--- src/rtl/mdu_pkg.sv ---
// Shared definitions for the M-extension sequencing controller:
// funct3 opcodes, controller states and small opcode/result helpers.
package mdu_pkg;

    localparam logic [2:0] OP_MUL    = 3'd0;
    localparam logic [2:0] OP_MULH   = 3'd1;
    localparam logic [2:0] OP_MULHSU = 3'd2;
    localparam logic [2:0] OP_MULHU  = 3'd3;
    localparam logic [2:0] OP_DIV    = 3'd4;
    localparam logic [2:0] OP_DIVU   = 3'd5;
    localparam logic [2:0] OP_REM    = 3'd6;
    localparam logic [2:0] OP_REMU   = 3'd7;

    typedef enum logic [1:0] {
        IDLE,
        MUL_WAIT,
        DIV_WAIT,
        RESP
    } state_t;

    function automatic logic is_div(input logic [2:0] op);
        return op[2];
    endfunction

    function automatic logic div_signed(input logic [2:0] op);
        return (op == OP_DIV) || (op == OP_REM);
    endfunction

    function automatic logic [1:0] mul_variant(input logic [2:0] op);
        return op[1:0];
    endfunction

    // Div entries pack {rem, quo}; mul entries hold the full product.
    function automatic logic [31:0] pick_result(input logic [2:0]  op,
                                                input logic [63:0] data);
        if (op[2])
            return op[1] ? data[63:32] : data[31:0];
        return (op == OP_MUL) ? data[31:0] : data[63:32];
    endfunction

endpackage

--- src/rtl/mdu_seq_ctrl_if.sv ---
// Request/response handshake bundle between execute issue, the MD
// controller and the mem stage. master = issuing side, slave = controller.
interface mdu_seq_ctrl_if;

    logic        req_valid;
    logic        req_ready;
    logic [2:0]  req_aluop;
    logic [31:0] req_opr1;
    logic [31:0] req_opr2;
    logic [4:0]  req_rdaddr;

    logic        rsp_valid;
    logic        rsp_ready;
    logic [31:0] rsp_wdata;
    logic [4:0]  rsp_rdaddr;

    modport master (
        output req_valid, req_aluop, req_opr1, req_opr2, req_rdaddr,
        output rsp_ready,
        input  req_ready,
        input  rsp_valid, rsp_wdata, rsp_rdaddr
    );

    modport slave (
        input  req_valid, req_aluop, req_opr1, req_opr2, req_rdaddr,
        input  rsp_ready,
        output req_ready,
        output rsp_valid, rsp_wdata, rsp_rdaddr
    );

endinterface

--- src/rtl/mdu_result_cache.sv ---
// Single-entry last-result cache: stores operands, class, variant and the
// 64-bit product or {rem, quo}. Ports: clk/rst, clr (invalidate), write
// port wr_*, lookup port lk_* returning hit and the stored data.
module mdu_result_cache
    import mdu_pkg::*;
(
    input  logic        clk,
    input  logic        rst,
    input  logic        clr,
    input  logic        wr_en,
    input  logic [2:0]  wr_op,
    input  logic [31:0] wr_opr1,
    input  logic [31:0] wr_opr2,
    input  logic [63:0] wr_data,
    input  logic [2:0]  lk_op,
    input  logic [31:0] lk_opr1,
    input  logic [31:0] lk_opr2,
    output logic        hit,
    output logic [63:0] rd_data
);

    logic        valid_q;
    logic        cls_div_q;
    logic [1:0]  var_q;
    logic [31:0] opr1_q;
    logic [31:0] opr2_q;
    logic [63:0] data_q;

    logic        same;
    logic        mul_hit;
    logic        div_hit;

    // Div entries only need signedness; keep it in var_q[0].
    always_ff @(posedge clk) begin
        if (rst || clr) begin
            valid_q <= 1'b0;
        end else if (wr_en) begin
            valid_q <= 1'b1;
        end
    end

    always_ff @(posedge clk) begin
        if (wr_en) begin
            cls_div_q <= is_div(wr_op);
            var_q     <= is_div(wr_op) ? {1'b0, div_signed(wr_op)}
                                       : mul_variant(wr_op);
            opr1_q    <= wr_opr1;
            opr2_q    <= wr_opr2;
            data_q    <= wr_data;
        end
    end

    always_comb begin
        same    = valid_q && (opr1_q == lk_opr1) && (opr2_q == lk_opr2);
        // Low product word is signedness-independent, so MUL hits any
        // cached mul variant.
        mul_hit = same && !cls_div_q && !is_div(lk_op) &&
                  ((lk_op == OP_MUL) || (mul_variant(lk_op) == var_q));
        div_hit = same && cls_div_q && is_div(lk_op) &&
                  (var_q[0] == div_signed(lk_op));
        hit     = mul_hit || div_hit;
        rd_data = data_q;
    end

endmodule

--- src/rtl/mdu_seq_ctrl.sv ---
// MUL/DIV/REM sequencing controller: accepts ops, conditions operands,
// runs the external multiplier/divider and holds the result for mem.
// Ports: clk, cpurst, flush, bus (req/rsp handshake), mul_*, div_*, busy.
module mdu_seq_ctrl
    import mdu_pkg::*;
#(
    parameter int MULT_CYCLES = 1
) (
    input  logic          clk,
    input  logic          cpurst,
    input  logic          flush,
    mdu_seq_ctrl_if.slave bus,
    output logic          mul_en,
    output logic [31:0]   mul_opr1,
    output logic [31:0]   mul_opr2,
    input  logic [63:0]   mul_prod,
    output logic          div_start,
    output logic          div_abort,
    output logic [31:0]   div_dividend,
    output logic [31:0]   div_divider,
    output logic          div_signed,
    input  logic [31:0]   div_quo,
    input  logic [31:0]   div_rem,
    input  logic          div_done,
    output logic          busy
);

    localparam logic [1:0] MC = 2'(MULT_CYCLES);

    state_t      state;
    state_t      state_nx;

    logic [2:0]  op_q;
    logic [31:0] a_q;
    logic [31:0] b_q;
    logic [4:0]  rd_q;
    logic [31:0] res_q;
    logic [1:0]  cnt;
    logic        first_q;

    logic        accept;
    logic        hit;
    logic [63:0] c_data;
    logic        mul_done;
    logic        div_fin;
    logic        neg;
    logic [31:0] mag_a;
    logic [31:0] mag_b;
    logic [63:0] prod_fix;
    logic [63:0] wr_data;

    assign accept   = bus.req_valid && bus.req_ready;
    assign mul_done = (state == MUL_WAIT) && (cnt == MC);
    assign div_fin  = (state == DIV_WAIT) && div_done;
    assign wr_data  = mul_done ? prod_fix : {div_rem, div_quo};

    mdu_result_cache u_cache (
        .clk     (clk),
        .rst     (cpurst),
        .clr     (flush),
        .wr_en   (mul_done || div_fin),
        .wr_op   (op_q),
        .wr_opr1 (a_q),
        .wr_opr2 (b_q),
        .wr_data (wr_data),
        .lk_op   (bus.req_aluop),
        .lk_opr1 (bus.req_opr1),
        .lk_opr2 (bus.req_opr2),
        .hit     (hit),
        .rd_data (c_data)
    );

    always_ff @(posedge clk) begin
        if (cpurst)
            state <= IDLE;
        else
            state <= state_nx;
    end

    always_comb begin
        state_nx = state;
        if (flush) begin
            state_nx = IDLE;
        end else begin
            unique case (state)
                IDLE: begin
                    if (accept) begin
                        if (hit)
                            state_nx = RESP;
                        else if (is_div(bus.req_aluop))
                            state_nx = DIV_WAIT;
                        else
                            state_nx = MUL_WAIT;
                    end
                end
                MUL_WAIT: if (mul_done) state_nx = RESP;
                DIV_WAIT: if (div_done) state_nx = RESP;
                RESP:     if (bus.rsp_ready) state_nx = IDLE;
            endcase
        end
    end

    always_comb begin
        bus.req_ready  = (state == IDLE) && !flush;
        bus.rsp_valid  = 1'b0;
        bus.rsp_wdata  = '0;
        bus.rsp_rdaddr = '0;
        busy           = (state != IDLE);
        mul_en         = 1'b0;
        mul_opr1       = '0;
        mul_opr2       = '0;
        div_start      = 1'b0;
        div_abort      = 1'b0;
        div_dividend   = '0;
        div_divider    = '0;
        div_signed     = 1'b0;
        unique case (state)
            IDLE: ;
            MUL_WAIT: begin
                mul_en   = 1'b1;
                mul_opr1 = mag_a;
                mul_opr2 = mag_b;
            end
            DIV_WAIT: begin
                div_start    = first_q;
                div_abort    = flush;
                div_dividend = a_q;
                div_divider  = b_q;
                div_signed   = mdu_pkg::div_signed(op_q);
            end
            RESP: begin
                bus.rsp_valid  = 1'b1;
                bus.rsp_wdata  = res_q;
                bus.rsp_rdaddr = rd_q;
            end
        endcase
    end

    // Multiplier is unsigned; feed magnitudes and fix the sign afterwards.
    always_comb begin
        neg   = 1'b0;
        mag_a = a_q;
        mag_b = b_q;
        case (op_q)
            OP_MUL, OP_MULH: begin
                mag_a = a_q[31] ? (~a_q + 32'd1) : a_q;
                mag_b = b_q[31] ? (~b_q + 32'd1) : b_q;
                neg   = a_q[31] ^ b_q[31];
            end
            OP_MULHSU: begin
                mag_a = a_q[31] ? (~a_q + 32'd1) : a_q;
                neg   = a_q[31];
            end
            default: ;
        endcase
        prod_fix = neg ? (~mul_prod + 64'd1) : mul_prod;
    end

    always_ff @(posedge clk) begin
        if (cpurst) begin
            op_q    <= '0;
            a_q     <= '0;
            b_q     <= '0;
            rd_q    <= '0;
            res_q   <= '0;
            cnt     <= '0;
            first_q <= 1'b0;
        end else begin
            if (accept) begin
                op_q    <= bus.req_aluop;
                a_q     <= bus.req_opr1;
                b_q     <= bus.req_opr2;
                rd_q    <= bus.req_rdaddr;
                cnt     <= '0;
                first_q <= 1'b1;
                if (hit)
                    res_q <= pick_result(bus.req_aluop, c_data);
            end
            if (state == MUL_WAIT)
                cnt <= cnt + 2'd1;
            if (state == DIV_WAIT)
                first_q <= 1'b0;
            if (mul_done)
                res_q <= pick_result(op_q, prod_fix);
            if (div_fin)
                res_q <= pick_result(op_q, {div_rem, div_quo});
        end
    end

endmodule

--- src/flat_wrapper.sv ---
// flat-port wrapper written by rule: the top's interface ports become plain ports
module mdu_seq_ctrl_flat import mdu_pkg::*;
#(
    parameter int MULT_CYCLES = 1
)
  (clk, cpurst, flush, mul_en, mul_opr1, mul_opr2, mul_prod, div_start, div_abort, div_dividend, div_divider, div_signed, div_quo, div_rem, div_done, busy, bus_req_valid, bus_req_aluop, bus_req_opr1, bus_req_opr2, bus_req_rdaddr, bus_rsp_ready, bus_req_ready, bus_rsp_valid, bus_rsp_wdata, bus_rsp_rdaddr);
  mdu_seq_ctrl_if bus_i ();
  input  logic clk;
  input  logic cpurst;
  input  logic flush;
  output logic mul_en;
  output logic [31:0] mul_opr1;
  output logic [31:0] mul_opr2;
  input  logic [63:0] mul_prod;
  output logic div_start;
  output logic div_abort;
  output logic [31:0] div_dividend;
  output logic [31:0] div_divider;
  output logic div_signed;
  input  logic [31:0] div_quo;
  input  logic [31:0] div_rem;
  input  logic div_done;
  output logic busy;
  input wire logic [$bits(bus_i.req_valid)-1:0] bus_req_valid;
  input wire logic [$bits(bus_i.req_aluop)-1:0] bus_req_aluop;
  input wire logic [$bits(bus_i.req_opr1)-1:0] bus_req_opr1;
  input wire logic [$bits(bus_i.req_opr2)-1:0] bus_req_opr2;
  input wire logic [$bits(bus_i.req_rdaddr)-1:0] bus_req_rdaddr;
  input wire logic [$bits(bus_i.rsp_ready)-1:0] bus_rsp_ready;
  output wire logic [$bits(bus_i.req_ready)-1:0] bus_req_ready;
  output wire logic [$bits(bus_i.rsp_valid)-1:0] bus_rsp_valid;
  output wire logic [$bits(bus_i.rsp_wdata)-1:0] bus_rsp_wdata;
  output wire logic [$bits(bus_i.rsp_rdaddr)-1:0] bus_rsp_rdaddr;
  assign bus_i.req_valid = bus_req_valid;
  assign bus_i.req_aluop = bus_req_aluop;
  assign bus_i.req_opr1 = bus_req_opr1;
  assign bus_i.req_opr2 = bus_req_opr2;
  assign bus_i.req_rdaddr = bus_req_rdaddr;
  assign bus_i.rsp_ready = bus_rsp_ready;
  assign bus_req_ready = bus_i.req_ready;
  assign bus_rsp_valid = bus_i.rsp_valid;
  assign bus_rsp_wdata = bus_i.rsp_wdata;
  assign bus_rsp_rdaddr = bus_i.rsp_rdaddr;
  mdu_seq_ctrl #(.MULT_CYCLES(MULT_CYCLES)) u_core (.clk(clk), .cpurst(cpurst), .flush(flush), .bus(bus_i), .mul_en(mul_en), .mul_opr1(mul_opr1), .mul_opr2(mul_opr2), .mul_prod(mul_prod), .div_start(div_start), .div_abort(div_abort), .div_dividend(div_dividend), .div_divider(div_divider), .div_signed(div_signed), .div_quo(div_quo), .div_rem(div_rem), .div_done(div_done), .busy(busy));
endmodule
--- config.mk ---
export PLATFORM = ihp-sg13g2
export DESIGN_NAME = mdu_seq_ctrl_flat
export DESIGN_NICKNAME = d
export VERILOG_FILES = /design/src/rtl/mdu_pkg.sv /design/src/rtl/mdu_seq_ctrl_if.sv /design/src/rtl/mdu_result_cache.sv /design/src/rtl/mdu_seq_ctrl.sv /design/src/flat_wrapper.sv
export SDC_FILE = /design/constraint.sdc
export NUM_CORES = 1
export LEC_CHECK = 0
export ABC_AREA = 0
export BUFFER_PORTS_ARGS = -buffer_cell sg13g2_buf_2
export CORE_MARGIN = 25
export CORE_UTILIZATION = 55
export DETAILED_ROUTE_END_ITERATION = 8
export PLACE_DENSITY = 0.79
export SYNTH_ARGS = -nofsm -noshare
export SYNTH_HDL_FRONTEND = slang
export SYNTH_SLANG_ARGS = --single-unit
--- constraint.sdc ---
create_clock -name clk -period 4.5 [get_ports clk]
set_clock_uncertainty 0.2 [all_clocks]
set_input_delay 0.675 -clock clk [delete_from_list [all_inputs] [get_ports clk]]
set_output_delay 0.675 -clock clk [all_outputs]
set_load 0.005 [all_outputs]
==> flow_summary.json, run 1 <==
{
  "result_of_the_run": "finished, final reports clean",
  "setup_viol": 0,
  "hold_class": "flip-flop to flip-flop",
  "number_of_global_route_vias_before_repair": 16394,
  "clk_root_buffer_cell": "sg13g2_buf_8",
  "crit_type": "flip-flop to output pin",
  "critical_path.top_delay_family": "simple AND/OR/NAND/NOR gates",
  "syn2layout_area_growth_pct": 19.98,
  "end_kind": "output pin",
  "hold_start": "u_core.u_cache.opr1_q[4]$_DFFE_PP_",
  "share_of_cells_above_drive_strength_1": 0.1597,
  "nWellTaps": 0,
  "max-vdd-ir-drop_mv": 3.938,
  "netlist.area_leader.share": 0.3886,
  "vias_per_cell": 6.146,
  "netlist_top_cells_count": "271 x sg13g2_nand2_1, 241 x sg13g2_dfrbpq_1, 223 x sg13g2_a21oi_1",
  "final.period_utilization": 0.6777,
  "synth_top_cells_by_area": "sg13g2_dfrbpq_1 39%, sg13g2_mux2_1 7.8%, sg13g2_a21oi_1 6.7%",
  "finish.utilization": 0.6749,
  "maximum_achievable_frequency_mhz": 327.9,
  "critPathRequiredTime_ns": 3.62,
  "layout_min_cycle_time_ns": 3.050,
  "core-area_mm2": 0.05401,
  "global_route.peak_usage_layer": "Metal2",
  "portBuffers": 377,
  "portion_of_the_post_synthesis_area_used_by_sequential_elements": 0.3886,
  "clock_tree.buffer_depth": 3,
  "cell_with_the_largest_stage_delay_on_the_worst_path": "sg13g2_nor4_1",
  "fp.dieW_um": 285.0,
  "clock_buffers_created_by_tritoncts": 40,
  "antenna_cells": 0,
  "fin_nets": 2910,
  "worst_skew_late_latency_ns": 0.30,
  "pre_cts_setup_slack_ns": 1.185,
  "p_leak_nw": 1299,
  "cts_resized": 0,
  "post-synth-top-area-cell": "sg13g2_dfrbpq_1",
  "layout.cell_area.non_filler_mm2": 0.03645,
  "maxCapViolCount": 0,
  "grt.metal3_usage": 0.2034,
  "maxSlewViolCount": 0,
  "postPlaceCellArea_mm2": 0.03474,
  "yosys.cell_count.top_type": "sg13g2_nand2_1",
  "initial_core_util": 0.5625,
  "synthCells": 2126,
  "yosys_warnings": 1,
  "numClockSinks": 241,
  "io_pins": 378,
  "tritoncts": "built",
  "critPathMostFrequentCell": "sg13g2_and4_1",
  "fin_ws_ns": 1.450,
  "drt_first_iter_violations": 1116,
  "overflow": 0,
  "drv_fanout": 0,
  "crit_path_cell_trace": "nor4_1 > and4_1 > and4_1 > and3_1 > nor2b_1 > a21oi_1 > xnor2_1 > nor2_1 > buf_2",
  "routed_wire_length_per_instance_um": 31.20,
  "mappedNetlistArea_mm2": 0.03038,
  "grtUsageTotal": 0.1318,
  "crit-reg2reg-launch": "u_core.u_cache.opr2_q[3]$_DFFE_PP_",
  "cts-htree-levels": 3,
  "worst_pin_slew_ns": 0.5071,
  "total_power_mw": 6.098,
  "drtPass1Iterations": 5,
  "rr_worst_depth": 11,
  "floorplan.die.height_um": 285.0,
  "drt_wl_total_mm": 84.39,
  "whs_endpoint": "u_core.u_cache.opr1_q[4]$_DFFE_PP_",
  "globalRoutemetal2Util": 0.3310,
  "powerDensity_mw_per_mm2": 167.3,
  "post-dp-hpwl_mm": 70.73,
  "drc_errors": 0,
  "synth_top_flop_cell": "sg13g2_dfrbpq_1",
  "grt_first_pass_wirelength_mm": 123.1,
  "syn_area_per_cell_um2": 14.29,
  "final.fill_count": 2754,
  "dieArea_mm2": 0.08124,
  "final.hold.worst_slack_ns": 0.09096,
  "cpPeakStageDelay_ns": 0.32,
  "worst-path-max-fanout": 8,
  "r2r_slack_ns": 1.72,
  "cp.buffers_inverters": 1,
  "final_hold_viol_count": 0,
  "placementRows": 61,
  "final_antenna_net_count": 0,
  "grt_start_max_net_pins": 9,
  "rsz0062_at_grt": "no",
  "placedCellCount": 2662,
  "hold-path-cell-count": 2,
  "r2r-end": "u_core.res_q[13]$_SDFFE_PP0P_",
  "gp_routability_congestion": 0.6018,
  "setup.worst_path.start_class": "flip-flop",
  "synth.distinct_cells": 35,
  "final_cells": 2705,
  "postCtsSetupRepairBufs": 0,
  "detailroute.via_count": 16624,
  "grt_util_metal4": 0.006326,
  "arrival_ns": 2.17,
  "setup-tns-final_ns": 0,
  "timing.max_slew.rel_slack": 0.7978,
  "grt_antenna_before_repair": 0,
  "postSynthRegisterBits": 241,
  "cts_hold_repair.buffers": 0,
  "clk_pin_slew_worst_paths_ns": 0.03
}
## report_power, final
part           total [mW]  switching, mW  internal [mW]
Combinational       0.866          0.469          0.397
Clock                1.86          0.651           1.21
Sequential           3.37          0.120           3.25
## cells in the final DEF, fill, tap and decap left out, types with 59 or more instances in the layout
cell,instances
sg13g2_tiehi,241
sg13g2_mux2_1,131
sg13g2_o21ai_1,146
sg13g2_nand2_1,271
sg13g2_a21oi_1,223
sg13g2_xor2_1,65
sg13g2_xnor2_1,95
sg13g2_dfrbpq_1,241
sg13g2_nor2_1,148
sg13g2_inv_1,59
sg13g2_buf_2,377
sg13g2_and2_1,161
sg13g2_buf_1,181
## kinds of logic (layout without fill, tap and decap cells)
family          after synthesis  in the layout  share of synthesized area
other cells                   1            241                  0.0002389
simple gates                833            833                     0.2364
xor+xnor                    160            160                    0.07644
flops                       241            241                     0.3886
mux                         131            131                    0.07824
compound gates              440            440                     0.1400
buf+inv                     320            659                    0.08015
## layout make-up
cell class | count | area, um^2 | share of cell area
Timing Repair Buffer | 558 | 4734 | 0.1299
Clock inverter | 1 | 5.443 | 0.0001493
Inverter | 58 | 315.7 | 0.008661
Multi-Input combinational cell | 1564 | 16130 | 0.4426
Sequential cell | 241 | 11810 | 0.3239
Tie cell | 241 | 1749 | 0.04798
Clock buffer | 42 | 1709 | 0.04689
## sequential cells by signal (all words and copies together) (netlist names)
signal and flops:
u_core.u_cache.rd_data 64, u_core.a_q 32, u_core.b_q 32, u_core.res_q 32, u_core.u_cache.opr1_q 32, u_core.u_cache.opr2_q 32
u_core.rd_q 5, u_core.op_q 3, u_core.cnt 2, u_core.state 2, u_core.u_cache.var_q 2, u_core.first_q 1
u_core.u_cache.cls_div_q 1, u_core.u_cache.valid_q 1
## tightest hold or removal path: cells and delay by family (launching register included)
family / cells / cell delay, ns
and+or+nand+nor: 1 / 0.04
AOI/OAI and AO/OA: 1 / 0.04
DFF: 1 / 0.18
## worst max-delay path by stage
stage	start	end	depth (start not counted)
floorplan	mul_prod[11]	u_core.res_q[28]$_SDFFE_PP0P_	12
global placement	bus_req_opr2[3]	u_core.res_q[13]$_SDFFE_PP0P_	12
detailed placement	bus_req_opr2[3]	u_core.res_q[13]$_SDFFE_PP0P_	12
CTS	u_core.a_q[0]$_SDFFE_PP0P_	mul_opr1[28]	9
global route	bus_req_opr2[3]	u_core.res_q[13]$_SDFFE_PP0P_	12
finish	u_core.a_q[0]$_SDFFE_PP0P_	mul_opr1[28]	9
## per-layer routing
layer   wire length (um)  part of all wire  up-vias
Metal5                 0                 0        -
Metal2             43690              0.52     7809
Metal1                 -                 -     8189
Metal3             36500              0.43      626
Metal4              4208             0.050        0
No activity file was read; power rests on OpenSTA's default activity.
==> inputs of run 2 (changes only) <==
--- a/config.mk
+++ b/config.mk
@@ -8,7 +8,7 @@
 export ABC_AREA = 0
 export BUFFER_PORTS_ARGS = -buffer_cell sg13g2_buf_2
 export CORE_MARGIN = 25
-export CORE_UTILIZATION = 55
+export CORE_UTILIZATION = 52
 export DETAILED_ROUTE_END_ITERATION = 8
 export PLACE_DENSITY = 0.79
 export SYNTH_ARGS = -nofsm -noshare
==> constraint.sdc (replaced) <==
create_clock -name clk -period 2.53 [get_ports clk]
set_clock_uncertainty 0.2 [all_clocks]
set_input_delay 0.3795 -clock clk [delete_from_list [all_inputs] [get_ports clk]]
set_output_delay 0.3795 -clock clk [all_outputs]
set_load 0.005 [all_outputs]
==> flow_summary.json, run 2 (synthesis gave the netlist of run 1 again) <==
{
  "crit_path_cell_trace": "nor3_2 > nor2b_1 > and4_2 > and3_1 > nor2b_2 > a21oi_1 > xnor2_1 > nor2_1 > buf_2",
  "p_leak_nw": 1493,
  "number_of_global_route_vias_before_repair": 16654,
  "critical_path.top_delay_family": "simple AND/OR/NAND/NOR gates",
  "setup.worst_path.start_class": "flip-flop",
  "clock_buffers_created_by_tritoncts": 40,
  "rr_worst_depth": 10,
  "share_of_cells_above_drive_strength_1": 0.1733,
  "fp.dieW_um": 291.7,
  "clk_pin_slew_worst_paths_ns": 0.02,
  "powerDensity_mw_per_mm2": 294.7,
  "rsz0062_at_grt": "yes",
  "detailroute.wirelength.metal3_mm": 37.94,
  "layout_min_cycle_time_ns": 2.429,
  "worst-path-max-fanout": 6,
  "dieArea_mm2": 0.08510,
  "final.period_utilization": 0.9602,
  "antenna_cells": 0,
  "hold_class": "primary input to flip-flop",
  "result_of_the_run": "finished, final reports clean",
  "core-area_mm2": 0.05738,
  "r2r_slack_ns": 0.30,
  "timing.max_slew.rel_slack": 0.7773,
  "worst_skew_late_latency_ns": 0.30,
  "clk_root_buffer_cell": "sg13g2_buf_8",
  "gp_routability_congestion": 0.5927,
  "nWellTaps": 0,
  "drt_first_iter_violations": 1369,
  "crit-reg2reg-launch": "u_core.u_cache.opr1_q[6]$_DFFE_PP_",
  "critPathRequiredTime_ns": 1.95,
  "arrival_ns": 1.85,
  "postPlaceCellArea_mm2": 0.03523,
  "cp.buffers_inverters": 1,
  "clock_tree.buffer_depth": 3,
  "maximum_achievable_frequency_mhz": 411.6,
  "placedCellCount": 2713,
  "cpPeakStageDelay_ns": 0.25,
  "mostFrequentLayoutCell": "sg13g2_buf_2",
  "detailroute.via_count": 17069,
  "r2r-end": "u_core.res_q[19]$_SDFFE_PP0P_",
  "end_kind": "output pin",
  "initial_core_util": 0.5295,
  "crit_start": "u_core.a_q[9]$_SDFFE_PP0P_",
  "tritoncts": "built",
  "fin_nets": 2964,
  "grt_first_pass_wirelength_mm": 127.0,
  "drc_errors": 0,
  "grt_start_max_net_pins": 9,
  "largest_reg_flops": 64,
  "routed_wire_length_per_instance_um": 31.70,
  "grtUsageTotal": 0.1303,
  "final_antenna_net_count": 0,
  "floorplan.die.height_um": 291.7,
  "wl_metal2_mm": 43.82,
  "final_hold_viol_count": 0,
  "syn2layout_area_growth_pct": 21.89,
  "dr_wl_metal4_mm": 5.471,
  "setup.worst_path.end": "mul_opr1[30]",
  "vias_per_cell": 6.187,
  "maxSlewViolCount": 0,
  "crit_type": "flip-flop to output pin",
  "cts-htree-levels": 3,
  "post-dp-hpwl_mm": 73.15,
  "placementRows": 63,
  "most_frequent_cells_in_the_layout": "400 x sg13g2_buf_2, 271 x sg13g2_nand2_1, 241 x sg13g2_tiehi",
  "final_cells": 2759,
  "portBuffers": 377,
  "setup_viol": 0,
  "worst_pin_slew_ns": 0.5584,
  "numClockSinks": 241,
  "layout.cell_area.non_filler_mm2": 0.03703,
  "drtPass1Iterations": 5,
  "max-vdd-ir-drop_mv": 6.165,
  "timing.critical_path.depth": 9,
  "cell_with_the_largest_stage_delay_on_the_worst_path": "sg13g2_dfrbpq_1",
  "drv_fanout": 0,
  "overflow": 0,
  "grt_antenna_before_repair": 0,
  "drt_wl_total_mm": 87.47,
  "io_pins": 378,
  "maxCapViolCount": 0
}
[run 2: tightest hold or removal path, cell delays in order]
cell            delay (ns)
sg13g2_buf_2          0.06
sg13g2_nand2_1        0.03
sg13g2_a21oi_1        0.05
[run 2: layout make-up]
| type | instances | area, um^2 |
|---|---|---|
| repair buffers | 612 | 5253 |
| flip-flops and latches | 241 | 11820 |
| multi-input cells | 1564 | 16180 |
| clock inverters | 1 | 5.443 |
| tie cells | 241 | 1749 |
| fillers | 2912 | 20350 |
| inverters | 58 | 315.7 |
| clock buffers | 42 | 1709 |
[run 2: power breakdown]
| part | internal [mW] | total, mW | switching, mW |
|---|---|---|---|
| Sequential | 5.78 | 5.99 | 0.210 |
| Combinational | 0.730 | 1.59 | 0.858 |
| Clock | 2.15 | 3.33 | 1.18 |
[run 2: metrics by stage]
step / power [mW] / setup TNS, ns / setup WS, ns / utilization / hold slack, ns
4_1_cts: 10.87 / 0 / 0.003767 / 0.6446 / 0.03271
2_1_floorplan: 7.035 / 0 / 0.3124 / - / 0.06525
3_5_place_dp: 7.556 / -0.09960 / -0.07632 / 0.6140 / 0.08710
3_3_place_gp: 7.499 / 0 / 0.04179 / 0.6140 / 0.08235
6_report: 10.91 / 0 / 0.1007 / 0.6454 / 0.06096
5_1_grt: 11.23 / -0.07105 / -0.02795 / 0.6454 / 0.03181
[run 2: how the worst min path moves through the flow]
stage	start	endpoint	cells after the start
2_1_floorplan	u_core.res_q[28]$_SDFFE_PP0P_	u_core.res_q[28]$_SDFFE_PP0P_	2
4_1_cts	bus_req_rdaddr[0]	u_core.rd_q[0]$_SDFFE_PP0P_	3
6_report	bus_req_rdaddr[4]	u_core.rd_q[4]$_SDFFE_PP0P_	3
5_1_grt	bus_req_rdaddr[0]	u_core.rd_q[0]$_SDFFE_PP0P_	3
3_5_place_dp	u_core.u_cache.opr2_q[5]$_DFFE_PP_	u_core.u_cache.opr2_q[5]$_DFFE_PP_	2
3_3_place_gp	u_core.u_cache.opr2_q[24]$_DFFE_PP_	u_core.u_cache.opr2_q[24]$_DFFE_PP_	2
[run 2: layer usage]
metal / GRT usage / up-vias / part of all wire
Metal4: 0.004999 / 22 / 0.063
Metal5: 0.0006464 / - / 0.0028
Metal1: - / 8303 / -
Metal2: 0.3272 / 7928 / 0.50
Metal3: 0.2016 / 816 / 0.43
[run 2: repair_timing]
action,in CTS,in global routing
setup buffers,3,1
hold buffers,0,0
pin swaps,2,2
resized for setup,3,13
setup endpoints to repair,15,26
==> inputs of run 3 (changes only) <==
--- a/config.mk
+++ b/config.mk
@@ -7,10 +7,12 @@
 export LEC_CHECK = 0
 export ABC_AREA = 0
 export BUFFER_PORTS_ARGS = -buffer_cell sg13g2_buf_2
+export CORE_ASPECT_RATIO = 1.25
 export CORE_MARGIN = 25
 export CORE_UTILIZATION = 52
 export DETAILED_ROUTE_END_ITERATION = 8
 export PLACE_DENSITY = 0.79
+export SETUP_SLACK_MARGIN = 0.4
 export SYNTH_ARGS = -nofsm -noshare
 export SYNTH_HDL_FRONTEND = slang
 export SYNTH_SLANG_ARGS = --single-unit
==> flow_summary.json, run 3 (synthesis gave the netlist of run 1 again) <==
{
  "result_of_the_run": "finished, final reports clean",
  "placementRows": 71,
  "syn2layout_area_growth_pct": 24.65,
  "most_frequent_cells_in_the_layout": "418 x sg13g2_buf_2, 266 x sg13g2_nand2_1, 241 x sg13g2_tiehi",
  "number_of_global_route_vias_before_repair": 16507,
  "clk_pin_slew_worst_paths_ns": 0.03,
  "crit_type": "flip-flop to output pin",
  "portBuffers": 377,
  "final.hold.worst_slack_ns": 0.05761,
  "max-vdd-ir-drop_mv": 8.832,
  "io_pins": 378,
  "maxSlewViolCount": 0,
  "core-area_mm2": 0.05784,
  "drt_first_iter_violations": 1510,
  "grt.metal3_usage": 0.1940,
  "largest_reg_flops": 64,
  "grtUsageTotal": 0.1302,
  "drt_wl_total_mm": 88.48,
  "total_power_mw": 11.03,
  "crit-reg2reg-launch": "u_core.u_cache.opr1_q[12]$_DFFE_PP_",
  "clock_tree.buffer_depth": 3,
  "mostFrequentLayoutCell": "sg13g2_buf_2",
  "r2r_slack_ns": 0.49,
  "gp_routability_congestion": 0.5896,
  "detailroute.via_count": 17366,
  "floorplan.die.height_um": 320.3,
  "worst-path-max-fanout": 5,
  "drc_errors": 0,
  "global_route.peak_usage_layer": "Metal2",
  "hold_start": "bus_req_rdaddr[1]",
  "fin_ws_ns": 0.09290,
  "drv_fanout": 0,
  "layout_min_cycle_time_ns": 2.437,
  "clock_buffers_created_by_tritoncts": 40,
  "maximum_achievable_frequency_mhz": 410.3,
  "routed_wire_length_per_instance_um": 31.68,
  "p_leak_nw": 1482,
  "dieArea_mm2": 0.08525,
  "final_antenna_net_count": 0,
  "vias_per_cell": 6.218,
  "r2r-end": "u_core.res_q[31]$_SDFFE_PP0P_",
  "rsz0062_at_grt": "yes",
  "numClockSinks": 241,
  "share_of_cells_above_drive_strength_1": 0.2055,
  "grt_start_max_net_pins": 9,
  "antenna_cells": 0,
  "overflow": 0,
  "pre_cts_setup_slack_ns": 0.02632,
  "grt_first_pass_wirelength_mm": 126.3,
  "crit_start": "u_core.a_q[1]$_SDFFE_PP0P_",
  "fin_nets": 2998,
  "end_kind": "output pin",
  "hold_class": "primary input to flip-flop",
  "setup.worst_path.start_class": "flip-flop",
  "maxCapViolCount": 0,
  "nWellTaps": 0,
  "post-dp-hpwl_mm": 72.32,
  "grt_antenna_before_repair": 0,
  "grt_util_metal4": 0.01114,
  "setup.worst_path.end": "mul_opr1[31]",
  "setup_viol": 0,
  "worst_skew_late_latency_ns": 0.30,
  "cts-htree-levels": 3,
  "final_hold_viol_count": 0,
  "final.period_utilization": 0.9633,
  "tritoncts": "built",
  "arrival_ns": 1.86,
  "worst_pin_slew_ns": 0.4261,
  "globalRoutemetal2Util": 0.3296,
  "timing.max_slew.rel_slack": 0.8301,
  "final.fill_count": 2915,
  "powerDensity_mw_per_mm2": 291.1,
  "fp.dieW_um": 266.2,
  "drtPass1Iterations": 5,
  "critPathRequiredTime_ns": 1.95,
  "initial_core_util": 0.5253,
  "rr_worst_depth": 11,
  "clk_root_buffer_cell": "sg13g2_buf_8"
}
[run 3: worst min-delay path by stage]
stage                                               endpoint  slack [ns]  cells after the start
after floorplan                u_core.res_q[28]$_SDFFE_PP0P_        0.07                      2
after global placement    u_core.u_cache.opr1_q[4]$_DFFE_PP_        0.08                      2
after detailed placement  u_core.u_cache.opr1_q[4]$_DFFE_PP_        0.08                      2
after CTS                        u_core.rd_q[1]$_SDFFE_PP0P_        0.02                      3
after global routing             u_core.rd_q[1]$_SDFFE_PP0P_       0.006                      3
final                            u_core.rd_q[1]$_SDFFE_PP0P_        0.06                      3
[run 3: repair_timing]
item | in CTS | in global routing
hold buffers | 0 | 0
setup buffers | 19 | 32
setup endpoints to repair | 185 | 171
resized for setup | 48 | 66
pin swaps | 16 | 34
[run 3: area by class of cell]
class,count,area (um^2),area share
clock buffers,42,1709,0.04513
clock inverters,1,5.443,0.0001437
inverters,58,315.7,0.008336
multi-input cells,1564,16520,0.4362
flip-flops and latches,241,11830,0.3123
tie cells,241,1749,0.04618
repair buffers,646,5744,0.1517
[run 3: metrics by stage]
step	utilization	TNS [ns]	cell area [um^2]	instances
6_report	0.6548	0	37870	2793
5_1_grt	0.6548	-0.009036	37870	2793
4_1_cts	0.6444	0	37280	2761
3_5_place_dp	0.6079	0	35160	2699
3_3_place_gp	0.6079	0	35160	2699
2_1_floorplan	-	0	32180	2366
[run 3: where the power goes]
part / internal [mW] / switching (mW)
combinational: 0.787 / 0.900
sequential: 5.78 / 0.213
clock: 2.15 / 1.19
[run 3: metal layers]
metal	up-vias	wire length, um
Metal2	8167	44600
Metal5	-	0
Metal1	8370	-
Metal3	829	37670
Metal4	0	6197
[run 3: critical path, stage by stage, from the launching register on]
cell             delay, ns
sg13g2_dfrbpq_2       0.19
sg13g2_nor4_2         0.15
sg13g2_and4_1         0.21
sg13g2_and4_2         0.20
sg13g2_and3_1         0.16
sg13g2_nor2b_2        0.18
sg13g2_buf_2          0.12
sg13g2_nand3b_1       0.10
sg13g2_a21oi_1        0.15
sg13g2_buf_2          0.11
